[config.mk]
export PLATFORM = ihp-sg13g2
export DESIGN_NAME = sar_search
export DESIGN_NICKNAME = d
export VERILOG_FILES = /design/src/rtl/sar_search_pkg.sv /design/src/rtl/sar_bit_slice.sv /design/src/rtl/sar_search.sv
export SDC_FILE = /design/constraint.sdc
export NUM_CORES = 1
export LEC_CHECK = 0
export BUFFER_PORTS_ARGS = -buffer_cell sg13g2_buf_2
export CAP_MARGIN = 5
export CORE_UTILIZATION = 53
export DETAILED_ROUTE_END_ITERATION = 12
export PLACE_DENSITY_LB_ADDON = 0.12
export SETUP_SLACK_MARGIN = 0.2
export SYNTH_ARGS = -nofsm -noshare
export SYNTH_HDL_FRONTEND = slang
export SYNTH_HIERARCHICAL = 1
export SYNTH_SLANG_ARGS = --single-unit
[constraint.sdc]
create_clock -name CLK -period 1.4 [get_ports CLK]
set_clock_uncertainty 0.15 [all_clocks]
set_input_delay 0.28 -clock CLK [delete_from_list [all_inputs] [get_ports CLK]]
set_output_delay 0.28 -clock CLK [all_outputs]
set_load 0.01 [all_outputs]
[src/rtl/sar_search_pkg.sv]
// Shared definitions for the successive-approximation search controller:
// state encoding and the legal probe width range.
package sar_search_pkg;

  localparam logic [1:0] ST_IDLE = 2'd0;
  localparam logic [1:0] ST_TEST = 2'd1;
  localparam logic [1:0] ST_DONE = 2'd2;

  localparam int unsigned WIDTH_MIN = 2;
  localparam int unsigned WIDTH_MAX = 16;

  function automatic bit width_ok(input int unsigned w);
    return (w >= WIDTH_MIN) && (w <= WIDTH_MAX);
  endfunction

endpackage

[src/rtl/sar_bit_slice.sv]
// One bit of the search datapath: next acc/mask/probe for a single bit
// position. The mask shifts down by taking the neighbouring upper slice's bit.
module sar_bit_slice #(
  parameter bit IS_MSB = 1'b0
) (
  input  logic load,
  input  logic shift,
  input  logic last,
  input  logic le,
  input  logic acc_q,
  input  logic mask_q,
  input  logic mask_up,
  input  logic probe_q,
  output logic acc_d,
  output logic mask_d,
  output logic probe_d
);

  always_comb begin
    acc_d   = acc_q;
    mask_d  = mask_q;
    probe_d = 1'b0;
    if (load) begin
      acc_d   = 1'b0;
      mask_d  = IS_MSB;
      probe_d = IS_MSB;
    end else if (shift) begin
      if (le) begin
        acc_d = probe_q;
      end
      mask_d = mask_up;
      // After the last trial the probe returns to zero for DONE.
      probe_d = last ? 1'b0 : (acc_d | mask_up);
    end
  end

endmodule

[src/rtl/sar_search.sv]
// Successive-approximation search controller: drives PROBE MSB first to an
// external unsigned <= comparator and converges on the largest probe <= target.
module sar_search
  import sar_search_pkg::*;
#(
  parameter int WIDTH = 8
) (
  input  logic             CLK,
  input  logic             RESET,
  input  logic             CE,
  input  logic             START,
  output logic [WIDTH-1:0] PROBE,
  input  logic             LE,
  output logic             BUSY,
  output logic             DONE,
  output logic [WIDTH-1:0] RESULT,
  output logic [1:0]       DBG_STATE
);

  if (!width_ok(WIDTH)) begin : g_bad_width
    $error("sar_search: WIDTH out of range");
  end

  // Handshake: START is accepted on an enabled edge in IDLE or DONE only;
  // DONE is a one-enabled-cycle pulse and RESULT holds until the next DONE.

  logic [1:0]       state_q, state_d;
  logic [WIDTH-1:0] acc_q, acc_d;
  logic [WIDTH-1:0] mask_q, mask_d;
  logic [WIDTH-1:0] probe_q, probe_d;
  logic [WIDTH-1:0] result_q, result_d;

  logic             load;
  logic             shift;
  logic [WIDTH-1:0] slice_acc;
  logic [WIDTH-1:0] slice_mask;
  logic [WIDTH-1:0] slice_probe;

  always_comb begin
    load  = START && (state_q != ST_TEST);
    shift = (state_q == ST_TEST);
  end

  for (genvar i = 0; i < WIDTH; i++) begin : g_slice
    logic mask_up;
    if (i == WIDTH - 1) begin : g_top
      assign mask_up = 1'b0;
    end else begin : g_mid
      assign mask_up = mask_q[i+1];
    end

    sar_bit_slice #(
      .IS_MSB (i == WIDTH - 1)
    ) u_slice (
      .load    (load),
      .shift   (shift),
      .last    (mask_q[0]),
      .le      (LE),
      .acc_q   (acc_q[i]),
      .mask_q  (mask_q[i]),
      .mask_up (mask_up),
      .probe_q (probe_q[i]),
      .acc_d   (slice_acc[i]),
      .mask_d  (slice_mask[i]),
      .probe_d (slice_probe[i])
    );
  end

  always_comb begin
    state_d  = state_q;
    acc_d    = acc_q;
    mask_d   = mask_q;
    probe_d  = probe_q;
    result_d = result_q;
    if (CE) begin
      case (state_q)
        ST_IDLE: begin
          probe_d = '0;
          if (START) begin
            state_d = ST_TEST;
            acc_d   = slice_acc;
            mask_d  = slice_mask;
            probe_d = slice_probe;
          end
        end
        ST_TEST: begin
          acc_d   = slice_acc;
          mask_d  = slice_mask;
          probe_d = slice_probe;
          if (mask_q[0]) begin
            result_d = slice_acc;
            state_d  = ST_DONE;
          end
        end
        ST_DONE: begin
          probe_d = '0;
          if (START) begin
            state_d = ST_TEST;
            acc_d   = slice_acc;
            mask_d  = slice_mask;
            probe_d = slice_probe;
          end else begin
            state_d = ST_IDLE;
          end
        end
        default: begin
          state_d = ST_IDLE;
          probe_d = '0;
        end
      endcase
    end
  end

  always_ff @(posedge CLK) begin
    if (RESET) begin
      state_q  <= ST_IDLE;
      acc_q    <= '0;
      mask_q   <= '0;
      probe_q  <= '0;
      result_q <= '0;
    end else begin
      state_q  <= state_d;
      acc_q    <= acc_d;
      mask_q   <= mask_d;
      probe_q  <= probe_d;
      result_q <= result_d;
    end
  end

  assign PROBE     = probe_q;
  assign BUSY      = (state_q == ST_TEST);
  assign DONE      = (state_q == ST_DONE);
  assign RESULT    = result_q;
  assign DBG_STATE = state_q;

endmodule

==> results.ini, run 1 <==
[run_status]
status=finished clean

[placement]
dp.cells=329
place.gp.congestion=0.4559
io_buffers=24
hpwl_um=5668

[timing]
relSlewSlack=0.9098
fin_tns_setup_ns=0
rsz0062_at_grt=true
slew_violations=0
fmax_ghz=0.8021
min_period_over_period=0.8905
setup_viol=0
drv_fanout=0
min_period_ns=1.247
worst_slew_pin_slew_ns=0.2262
hold_violations=0

[layout]
fin_cells=358
drive_above_1_share=0.2654
multi_input_comb_area_um2=2018
fill_cells=331
synthToLayoutAreaGrowth_pct=34.19
seq_area_um2=1667
insertedDiodeCount=0
final_nets=359

[global_route]
grt_first_pass_wirelength_um=12300
grt.overflow.total=0
grt_util_all_layers=0.07749
grt_max_degree=9
antenna_found_initial=0
grt_pass1_vias=2011

[clocking]
cts_buffers=9
htreeDepth=3
clock_path_buffers=2
clock-sinks=34
clkSlewWorstSetupHoldPaths_ns=0.04
ctsHoldBuffers=0
clock_latency_ns=0.23
root_buffer=buf_4
cts_tree=built

[detailed_routing]
via_per_inst=5.684
num_vias=2035
dr.pass1.iters=4
drcViolationCount=0
ant_nets=0
wl_um=7941
first_iter_violations=125
avgRoutedWirePerCell_um=22.18

[logic_synthesis]
syn_inst=247
synth.avg_cell_area_um2=15.45
ys_warn_count=11
ys_seq_area_frac=0.4365
ys_ff_latch=34
syn_area_um2=3816
synth_cell_types=23

[worst_setup_path]
worst-path-max-fanout=5
end_kind=flop
crit_path_start_kind=flop
critical_path_arrival_ns=1.21
critical_path_class=flop to flop
required_ns=1.36

[floorplanning]
initial_core_util=0.5431
fp.dieW_um=119.9
dieArea_um2=14360
ios=25
die_height_um=119.9
rows=22
tap_cells=0
core-area_um2=7025

[power_and_ir_drop]
power_leakage_uw=0.1508
peakVddDrop_mv=4.736
power_density_nw_per_um2=403.8

[flow_run]
maxCapViolCount=0

[hold_path]
hp-class=flop to flop

timing repair:
item,CTS,global route
resized for setup,36,21
setup endpoints to repair,32,34
setup buffers,9,5
pin swaps,18,16
area by class of cell:
cell class | count | share of cell area
clock inverters | 6 | 0.006378
clock buffers | 9 | 0.02551
repair buffers | 73 | 0.1708
multi-input cells | 183 | 0.3940
flip-flops and latches | 34 | 0.3257
inverters | 17 | 0.02658
tie cells | 36 | 0.05103
cells in the final DEF, fill, tap and decap left out:
cell	Yosys	routed
nor4_2	7	7
nand3_1	24	24
inv_2	2	7
nor2b_1	35	27
o21ai_1	26	26
nand2_1	25	24
buf_4	1	9
tielo	1	2
nor2b_2	0	8
nand2_2	0	1
dfrbpq_1	34	33
a21oi_2	1	11
inv_8	0	2
dfrbpq_2	0	1
buf_16	0	2
inv_4	0	1
tiehi	1	34
a21oi_1	23	13
nand2b_1	2	2
or2_1	1	1
nor2_1	9	9
buf_8	1	13
buf_1	5	27
and2_2	0	1
nand2b_2	1	1
mux2_1	25	25
buf_2	4	31
inv_1	15	13
and2_1	2	1
a22oi_1	2	2
registers in the layout, indices dropped and copies added, names as in the netlist:
register	count
acc_q	8
DBG_STATE	2
PROBE	8
mask_q	8
RESULT	8
cell families after synthesis:
logic type / after synthesis / synth area share
flip-flops: 34 / 0.4365
AO/OA/AOI/OAI: 52 / 0.1260
multiplexers: 25 / 0.1189
AND/OR/NAND/NOR: 106 / 0.2606
other: 2 / 0.003804
buffers and inverters: 28 / 0.05421
worst max-delay path, cell delays in order, from the launching register on:
cell	delay, ns
dfrbpq_2	0.18
nand2b_2	0.11
buf_8	0.09
buf_1	0.09
a21oi_2	0.19
buf_2	0.15
mux2_1	0.17
report_power, final:
group,switching (uW),internal [uW]
sequential,3.59,1320
clock,245,248
combinational,128,124
total,377,1690
Yosys cell counts:
| cell type | count | area share |
|---|---|---|
| buf_4 | 1 | 0.0038 |
| a21oi_1 | 23 | 0.055 |
| nor2b_1 | 35 | 0.083 |
| inv_1 | 15 | 0.021 |
| buf_8 | 1 | 0.0062 |
| nor2_1 | 9 | 0.017 |
| nand2b_2 | 1 | 0.0038 |
| inv_2 | 2 | 0.0038 |
| buf_2 | 4 | 0.0095 |
| dfrbpq_1 | 34 | 0.44 |
| tiehi | 1 | 0.0019 |
| nor4_2 | 7 | 0.040 |
| a21oi_2 | 1 | 0.0038 |
| a22oi_1 | 2 | 0.0057 |
| mux2_1 | 25 | 0.12 |
| and2_1 | 2 | 0.0048 |
| or2_1 | 1 | 0.0024 |
| tielo | 1 | 0.0019 |
| nand2_1 | 25 | 0.048 |
| buf_1 | 5 | 0.0095 |
| nand2b_1 | 2 | 0.0048 |
| o21ai_1 | 26 | 0.062 |
| nand3_1 | 24 | 0.057 |
final timing paths:
kind / from / endpoint / slack (ns) / depth (start not counted)
max: DBG_STATE[1] / acc_q[7] / 0.15 / 6
min: RESULT[3] / RESULT[3] / 0.16 / 2
max reg2reg: DBG_STATE[1] / acc_q[7] / 0.15 / 6
min reg2reg: RESULT[3] / RESULT[3] / 0.16 / 2
layer usage:
layer	track usage	wire length [um]
Metal3	0.1156	3263
Metal2	0.2053	4425
Metal5	0	0
Metal4	0	251
through the flow:
stage,utilization,setup WS (ns),power (uW),area (um^2),hold WS (ns)
after floorplan,-,0.1825,1458,4124,0.1589
after global placement,0.6397,0.1036,1509,4494,0.1466
after detailed placement,0.6408,0.08883,1511,4502,0.1489
after CTS,0.7056,0.1695,2043,4957,0.1397
after global routing,0.7288,0.1212,2132,5120,0.1653
final,0.7288,0.1533,2068,5120,0.1569
No activity file was read; power rests on OpenSTA's default activity.
==> run 2: changes to the inputs <==
--- a/config.mk
+++ b/config.mk
@@ -7,8 +7,9 @@
 export LEC_CHECK = 0
 export BUFFER_PORTS_ARGS = -buffer_cell sg13g2_buf_2
 export CAP_MARGIN = 5
-export CORE_UTILIZATION = 53
+export CORE_UTILIZATION = 39
 export DETAILED_ROUTE_END_ITERATION = 12
+export GPL_TIMING_DRIVEN = 0
 export PLACE_DENSITY_LB_ADDON = 0.12
 export SETUP_SLACK_MARGIN = 0.2
 export SYNTH_ARGS = -nofsm -noshare
==> results.ini, run 2 (synthesis results as in run 1) <==
[placement]
dpl_cell_area_um2=4507  ; was 4502 um^2
io_buffers=23  ; was 24
hpwl_um=5807  ; was 5668 um
pre_cts_ws_ns=-0.4973  ; was 0.08883 ns
place.gp.congestion=0.4519  ; was 0.4559

[power_and_ir_drop]
combPwrFrac=0.133  ; was 0.122
p_sw_frac=0.1876  ; was 0.1825
p_int_uw=1711  ; was 1690 uW
switching_power_uw=395.3  ; was 377.3 uW
finalPower_uw=2107  ; was 2068 uW
sequentialPowerShare=0.628  ; was 0.639
peakVddDrop_mv=2.458  ; was 4.736 mV
power_leakage_uw=0.2841  ; was 0.1508 uW
power.share.clock=0.239  ; about the same
power_density_nw_per_um2=398.1  ; was 403.8 nW/um^2

[floorplanning]
die_height_um=133.9  ; was 119.9 um
ios=25  ; unchanged
tap_cells=0  ; unchanged
dieArea_um2=17930  ; was 14360 um^2
fp.dieW_um=133.9  ; was 119.9 um
initial_core_util=0.4103  ; was 0.5431
core-area_um2=9299  ; was 7025 um^2
rows=25  ; was 22

[layout]
drive_above_1_share=0.2978  ; was 0.2654
final_common_cell=tiehi  ; unchanged
design_area_um2=5293  ; was 5120 um^2
synthToLayoutAreaGrowth_pct=38.71  ; was 34.19%
fill_cells=520  ; was 331
insertedDiodeCount=0  ; unchanged
final_nets=357  ; was 359
mostFrequentLayoutCells=tiehi (34), dfrbpq_1 (32), buf_2 (31)  ; was tiehi (34), dfrbpq_1 (33), buf_2 (31)

[timing]
min_period_over_period=1.012  ; was 0.8905
drv_fanout=0  ; unchanged
rsz0062_at_grt=true  ; unchanged
fmax_ghz=0.7059  ; was 0.8021 GHz
slew_violations=0  ; unchanged
hold_violations=0  ; unchanged
relSlewSlack=0.9041  ; was 0.9098
hold_slack_ns=0.1432  ; was 0.1569 ns
worst_slew_pin_slew_ns=0.2406  ; was 0.2262 ns
setup_viol=4  ; was 0
fin_tns_setup_ns=-0.03584  ; was 0 ns
layout_setup_ws_ns=-0.01668  ; was 0.1533 ns
min_period_ns=1.417  ; was 1.247 ns

[global_route]
grt_max_degree=9  ; unchanged
grt_pass1_vias=2038  ; was 2011
antenna_found_initial=0  ; unchanged
grt_util_all_layers=0.06608  ; was 0.07749
grt.overflow.total=0  ; unchanged
grt_first_pass_wirelength_um=12990  ; was 12300 um

[run_status]
violations=setup timing
status=finished with violations  ; was finished clean

[detailed_routing]
via_per_inst=5.497  ; was 5.684
drcViolationCount=0  ; unchanged
dr.pass1.iters=4  ; unchanged
wl_um=8221  ; was 7941 um
ant_nets=0  ; unchanged
first_iter_violations=145  ; was 125
num_vias=1957  ; was 2035
avgRoutedWirePerCell_um=23.09  ; was 22.18 um

[worst_setup_path]
required_ns=1.36  ; about the same
worstPathCellList=nand2b_2 -> buf_8 -> buf_16 -> inv_8 -> buf_16 -> buf_16 -> buf_16 -> inv_2 -> o21ai_1 -> a21oi_2 -> nor2b_1 -> mux2_1  ; was nand2b_2 -> buf_8 -> buf_1 -> a21oi_2 -> buf_2 -> mux2_1
slowest_delay_ns=0.19  ; about the same
slowest_stage=dfrbpq_2  ; was a21oi_2
end_kind=flop  ; unchanged
worst-path-max-fanout=8  ; was 5
cpMostUsedCell=buf_16
critical_path_arrival_ns=1.38  ; was 1.21 ns
r2r_setup_slack_ns=-0.02  ; was 0.15 ns
critical_path_class=flop to flop  ; unchanged
crit_path_start_kind=flop  ; unchanged

[clocking]
cts_tree=built  ; unchanged
clkSlewWorstSetupHoldPaths_ns=0.04  ; about the same
clock_latency_ns=0.23  ; about the same
ctsHoldBuffers=0  ; unchanged
htreeDepth=3  ; unchanged
clock-sinks=34  ; unchanged
clock_path_buffers=2  ; unchanged
root_buffer=buf_4  ; unchanged
cts_buffers=9  ; unchanged

[flow_run]
maxCapViolCount=0  ; unchanged

[hold_path]
hp-class=input port to flop  ; was flop to flop

run 2: critical path, delay by kind of cell, from the launching register on:
kind                   cells  cell delay [ns]
and+or+nand+nor            2             0.19
buffers and inverters      7             0.44
AOI/OAI and AO/OA          2             0.22
DFF                        1             0.19
muxes                      1             0.11
run 2: final timing paths:
| check | start | endpoint | depth (start not counted) |
|---|---|---|---|
| min | CE | DBG_STATE[0] | 3 |
| max reg2reg | DBG_STATE[1] | acc_q[3] | 12 |
| max | DBG_STATE[1] | acc_q[3] | 12 |
| min reg2reg | RESULT[2] | RESULT[2] | 2 |
run 2: layout make-up:
class | count | area (um^2) | share of cell area
buffer | 11 | 156.0 | 0.02948
clock buffer | 9 | 130.6 | 0.02468
clock inverter | 6 | 32.66 | 0.006171
inverter | 17 | 150.6 | 0.02845
multi-input combinational | 183 | 2058 | 0.3888
sequential | 34 | 1669 | 0.3154
tie | 36 | 261.3 | 0.04937
timing repair buffer | 60 | 834.6 | 0.1577
run 2: timing repair:
action,4_1_cts,5_1_grt
endpoints found under the hold margin,0,0
pin swaps,13,18
resized for setup,54,34
cloned,0,0
setup endpoints to repair,34,35
setup buffers,7,6
run 2: metal layers:
| metal | track usage | share of wire | wire length (um) |
|---|---|---|---|
| Metal2 | 0.1663 | 0.56 | 4571 |
| Metal3 | 0.1035 | 0.43 | 3506 |
| Metal4 | 0.002102 | 0.017 | 143 |
| Metal5 | 0 | 0 | 0 |
run 2: power by group through the flow:
| stage | clock, uW | combinational (uW) | sequential (uW) |
|---|---|---|---|
| after floorplan | 0 | 119 | 1340 |
| after global placement | 0 | 163 | 1340 |
| after detailed placement | 0 | 181 | 1340 |
| after CTS | 518 | 245 | 1320 |
| after global routing | 562 | 300 | 1320 |
| final | 503 | 281 | 1320 |
run 2: per-stage QoR:
stage | instances | utilization
2_1_floorplan | 281 | -
3_3_place_gp | 304 | 0.4660
3_5_place_dp | 328 | 0.4847
4_1_cts | 350 | 0.5432
5_1_grt | 356 | 0.5692
6_report | 356 | 0.5692
==> run 3: changes to the inputs <==
--- a/config.mk
+++ b/config.mk
@@ -7,7 +7,9 @@
 export LEC_CHECK = 0
 export BUFFER_PORTS_ARGS = -buffer_cell sg13g2_buf_2
 export CAP_MARGIN = 5
+export CORE_ASPECT_RATIO = 1.5
 export CORE_UTILIZATION = 39
+export CTS_CLUSTER_SIZE = 6
 export DETAILED_ROUTE_END_ITERATION = 12
 export GPL_TIMING_DRIVEN = 0
 export PLACE_DENSITY_LB_ADDON = 0.12
==> results.ini, run 3 (synthesis results as in run 1) <==
[timing]
min_period_ns=1.473  ; was 1.417 ns
slew_violations=0  ; unchanged
hold_slack_ns=0.1534  ; was 0.1432 ns
fin_tns_setup_ns=-0.7747  ; was -0.03584 ns
min_period_over_period=1.052  ; was 1.012
fmax_ghz=0.6787  ; was 0.7059 GHz
layout_setup_ws_ns=-0.07331  ; was -0.01668 ns
relSlewSlack=0.8861  ; was 0.9041
drv_fanout=0  ; unchanged
rsz0062_at_grt=true  ; unchanged
worst_slew_pin_slew_ns=0.2855  ; was 0.2406 ns
setup_viol=20  ; was 4
hold_violations=0  ; unchanged

[global_route]
grt_max_degree=9  ; unchanged
grt_util_all_layers=0.07161  ; was 0.06608
grt_pass1_vias=2067  ; was 2038
grt_first_pass_wirelength_um=13960  ; was 12990 um
antenna_found_initial=0  ; unchanged
grt.overflow.total=0  ; unchanged

[worst_setup_path]
worstPathCellList=nand2b_2 -> buf_8 -> buf_16 -> inv_8 -> buf_16 -> buf_16 -> buf_16 -> buf_16 -> buf_16  ; was nand2b_2 -> buf_8 -> buf_16 -> inv_8 -> buf_16 -> buf_16 -> buf_16 -> inv_2 -> o21ai_1 -> a21oi_2 -> nor2b_1 -> mux2_1
slowest_stage=dfrbpq_2  ; unchanged
end_kind=output pin  ; was flop
critPathTopFamily=buffers and inverters  ; unchanged
path_buf_inv=8  ; was 7
critical_path_class=flop to output pin  ; was flop to flop
cpMostUsedCell=buf_16  ; unchanged
slowest_delay_ns=0.19  ; about the same
critical_path_arrival_ns=1.04  ; was 1.38 ns
worst-path-max-fanout=8  ; unchanged
crit_path_start_kind=flop  ; unchanged
required_ns=0.97  ; was 1.36 ns

[hold_path]
hp-class=input port to flop  ; unchanged

[placement]
place.gp.congestion=0.4737  ; was 0.4519
hpwl_um=6282  ; was 5807 um
pre_cts_ws_ns=-0.6833  ; was -0.4973 ns
io_buffers=23  ; unchanged
dpl_cell_area_um2=4529  ; was 4507 um^2

[floorplanning]
initial_core_util=0.4062  ; was 0.4103
die_height_um=156.1  ; was 133.9 um
dieArea_um2=18080  ; was 17930 um^2
rows=31  ; was 25
tap_cells=0  ; unchanged
fp.dieW_um=115.8  ; was 133.9 um
ios=25  ; unchanged
core-area_um2=9393  ; was 9299 um^2

[layout]
design_area_um2=5548  ; was 5293 um^2
drive_above_1_share=0.2764  ; was 0.2978
mostFrequentLayoutCells=tiehi (34), buf_1 (33), dfrbpq_1 (32)  ; was tiehi (34), dfrbpq_1 (32), buf_2 (31)
utilization=0.5907  ; was 0.5692
final_common_cell=tiehi  ; unchanged
synthToLayoutAreaGrowth_pct=45.41  ; was 38.71%
insertedDiodeCount=0  ; unchanged
final_nets=369  ; was 357

[clocking]
clock-sinks=34  ; unchanged
ctsHoldBuffers=0  ; unchanged
clock_path_buffers=2  ; unchanged
cts_buffers=9  ; unchanged
htreeDepth=3  ; unchanged
clock_latency_ns=0.23  ; about the same
clkSlewWorstSetupHoldPaths_ns=0.05  ; was 0.04 ns
root_buffer=buf_4  ; unchanged
cts_tree=built  ; unchanged

[power_and_ir_drop]
switching_power_uw=426.1  ; was 395.3 uW
p_int_uw=1756  ; was 1711 uW
power_density_nw_per_um2=393.4  ; was 398.1 nW/um^2
p_sw_frac=0.1952  ; was 0.1876
combPwrFrac=0.153  ; was 0.133
sequentialPowerShare=0.605  ; was 0.628
power_leakage_uw=0.2786  ; was 0.2841 uW
peakVddDrop_mv=5.461  ; was 2.458 mV
power.share.clock=0.242  ; was 0.239

[flow_run]
maxCapViolCount=0  ; unchanged

[detailed_routing]
metal4_length_um=380  ; was 143 um
dr.pass1.iters=5  ; was 4
via_per_inst=5.618  ; was 5.497
avgRoutedWirePerCell_um=24.70  ; was 23.09 um
drt-metal2-wl_um=5164  ; was 4571 um
first_iter_violations=128  ; was 145
wl_um=9116  ; was 8221 um
route.metal3.wl_um=3571  ; was 3506 um
num_vias=2073  ; was 1957
drcViolationCount=0  ; unchanged
ant_nets=0  ; unchanged

[run_status]
violations=setup timing  ; unchanged
status=finished with violations  ; unchanged

## run 3: changes by cell type in the layout (fill, tap and decap cells not counted)
cell     before  now
nor2b_2       9    6
nor2b_1      26   29
inv_8         2    1
buf_4         9   10
buf_16        8   12
nand2_1      17   22
buf_1        25   33
nand2_2       8    3
buf_2        31   28
buf_8         7   10
inv_1        13   14
## run 3: stage by stage
| step | total power [uW] | instances |
|---|---|---|
| finish | 2183 | 369 |
| global route | 2259 | 369 |
| CTS | 2156 | 364 |
| detailed placement | 1528 | 331 |
| global placement | 1506 | 304 |
| floorplan | 1458 | 281 |
## run 3: metal layers
metal | up-vias | track usage | share of wire
Metal5 | - | 0 | 0
Metal1 | 1077 | - | -
Metal3 | 63 | 0.09913 | 0.39
Metal2 | 933 | 0.1983 | 0.57
Metal4 | 0 | 0.004580 | 0.042
## run 3: worst paths after layout
| kind | end | depth (start not counted) | startpoint | slack (ns) |
|---|---|---|---|---|
| max reg2reg | mask_q[7] | 12 | DBG_STATE[1] | -0.07 |
| min reg2reg | RESULT[3] | 2 | RESULT[3] | 0.16 |
| max | BUSY | 9 | DBG_STATE[1] | -0.07 |
| min | DBG_STATE[0] | 3 | CE | 0.15 |
## run 3: tightest hold or removal path, delay by kind of cell
kind	cells	cell delay, ns
AND/OR/NAND/NOR	1	0.04
buffers and inverters	1	0.09
AO/OA/AOI/OAI	1	0.09
## run 3: layout make-up
class,instances,area (um^2)
clock buffers,10,137.9
tie cells,36,261.3
flip-flops and latches,34,1669
inverters,17,137.9
plain buffers,11,156.0
repair buffers,72,1125
clock inverters,6,32.66
fillers,518,3845
multi-input cells,183,2028
## run 3: what timing repair did
item / 4_1_cts / 5_1_grt
pin swaps: 14 / 19
endpoints found under the hold margin: 0 / 0
setup buffers: 17 / 5
endpoints found under the setup margin: 34 / 35
resized for setup: 61 / 32
## run 3: power groups by stage
stage / Sequential (uW) / Combinational (uW) / Clock (uW)
floorplan: 1340 / 119 / 0
global placement: 1340 / 167 / 0
detailed placement: 1340 / 189 / 0
CTS: 1320 / 298 / 536
global route: 1320 / 352 / 586
finish: 1320 / 333 / 528
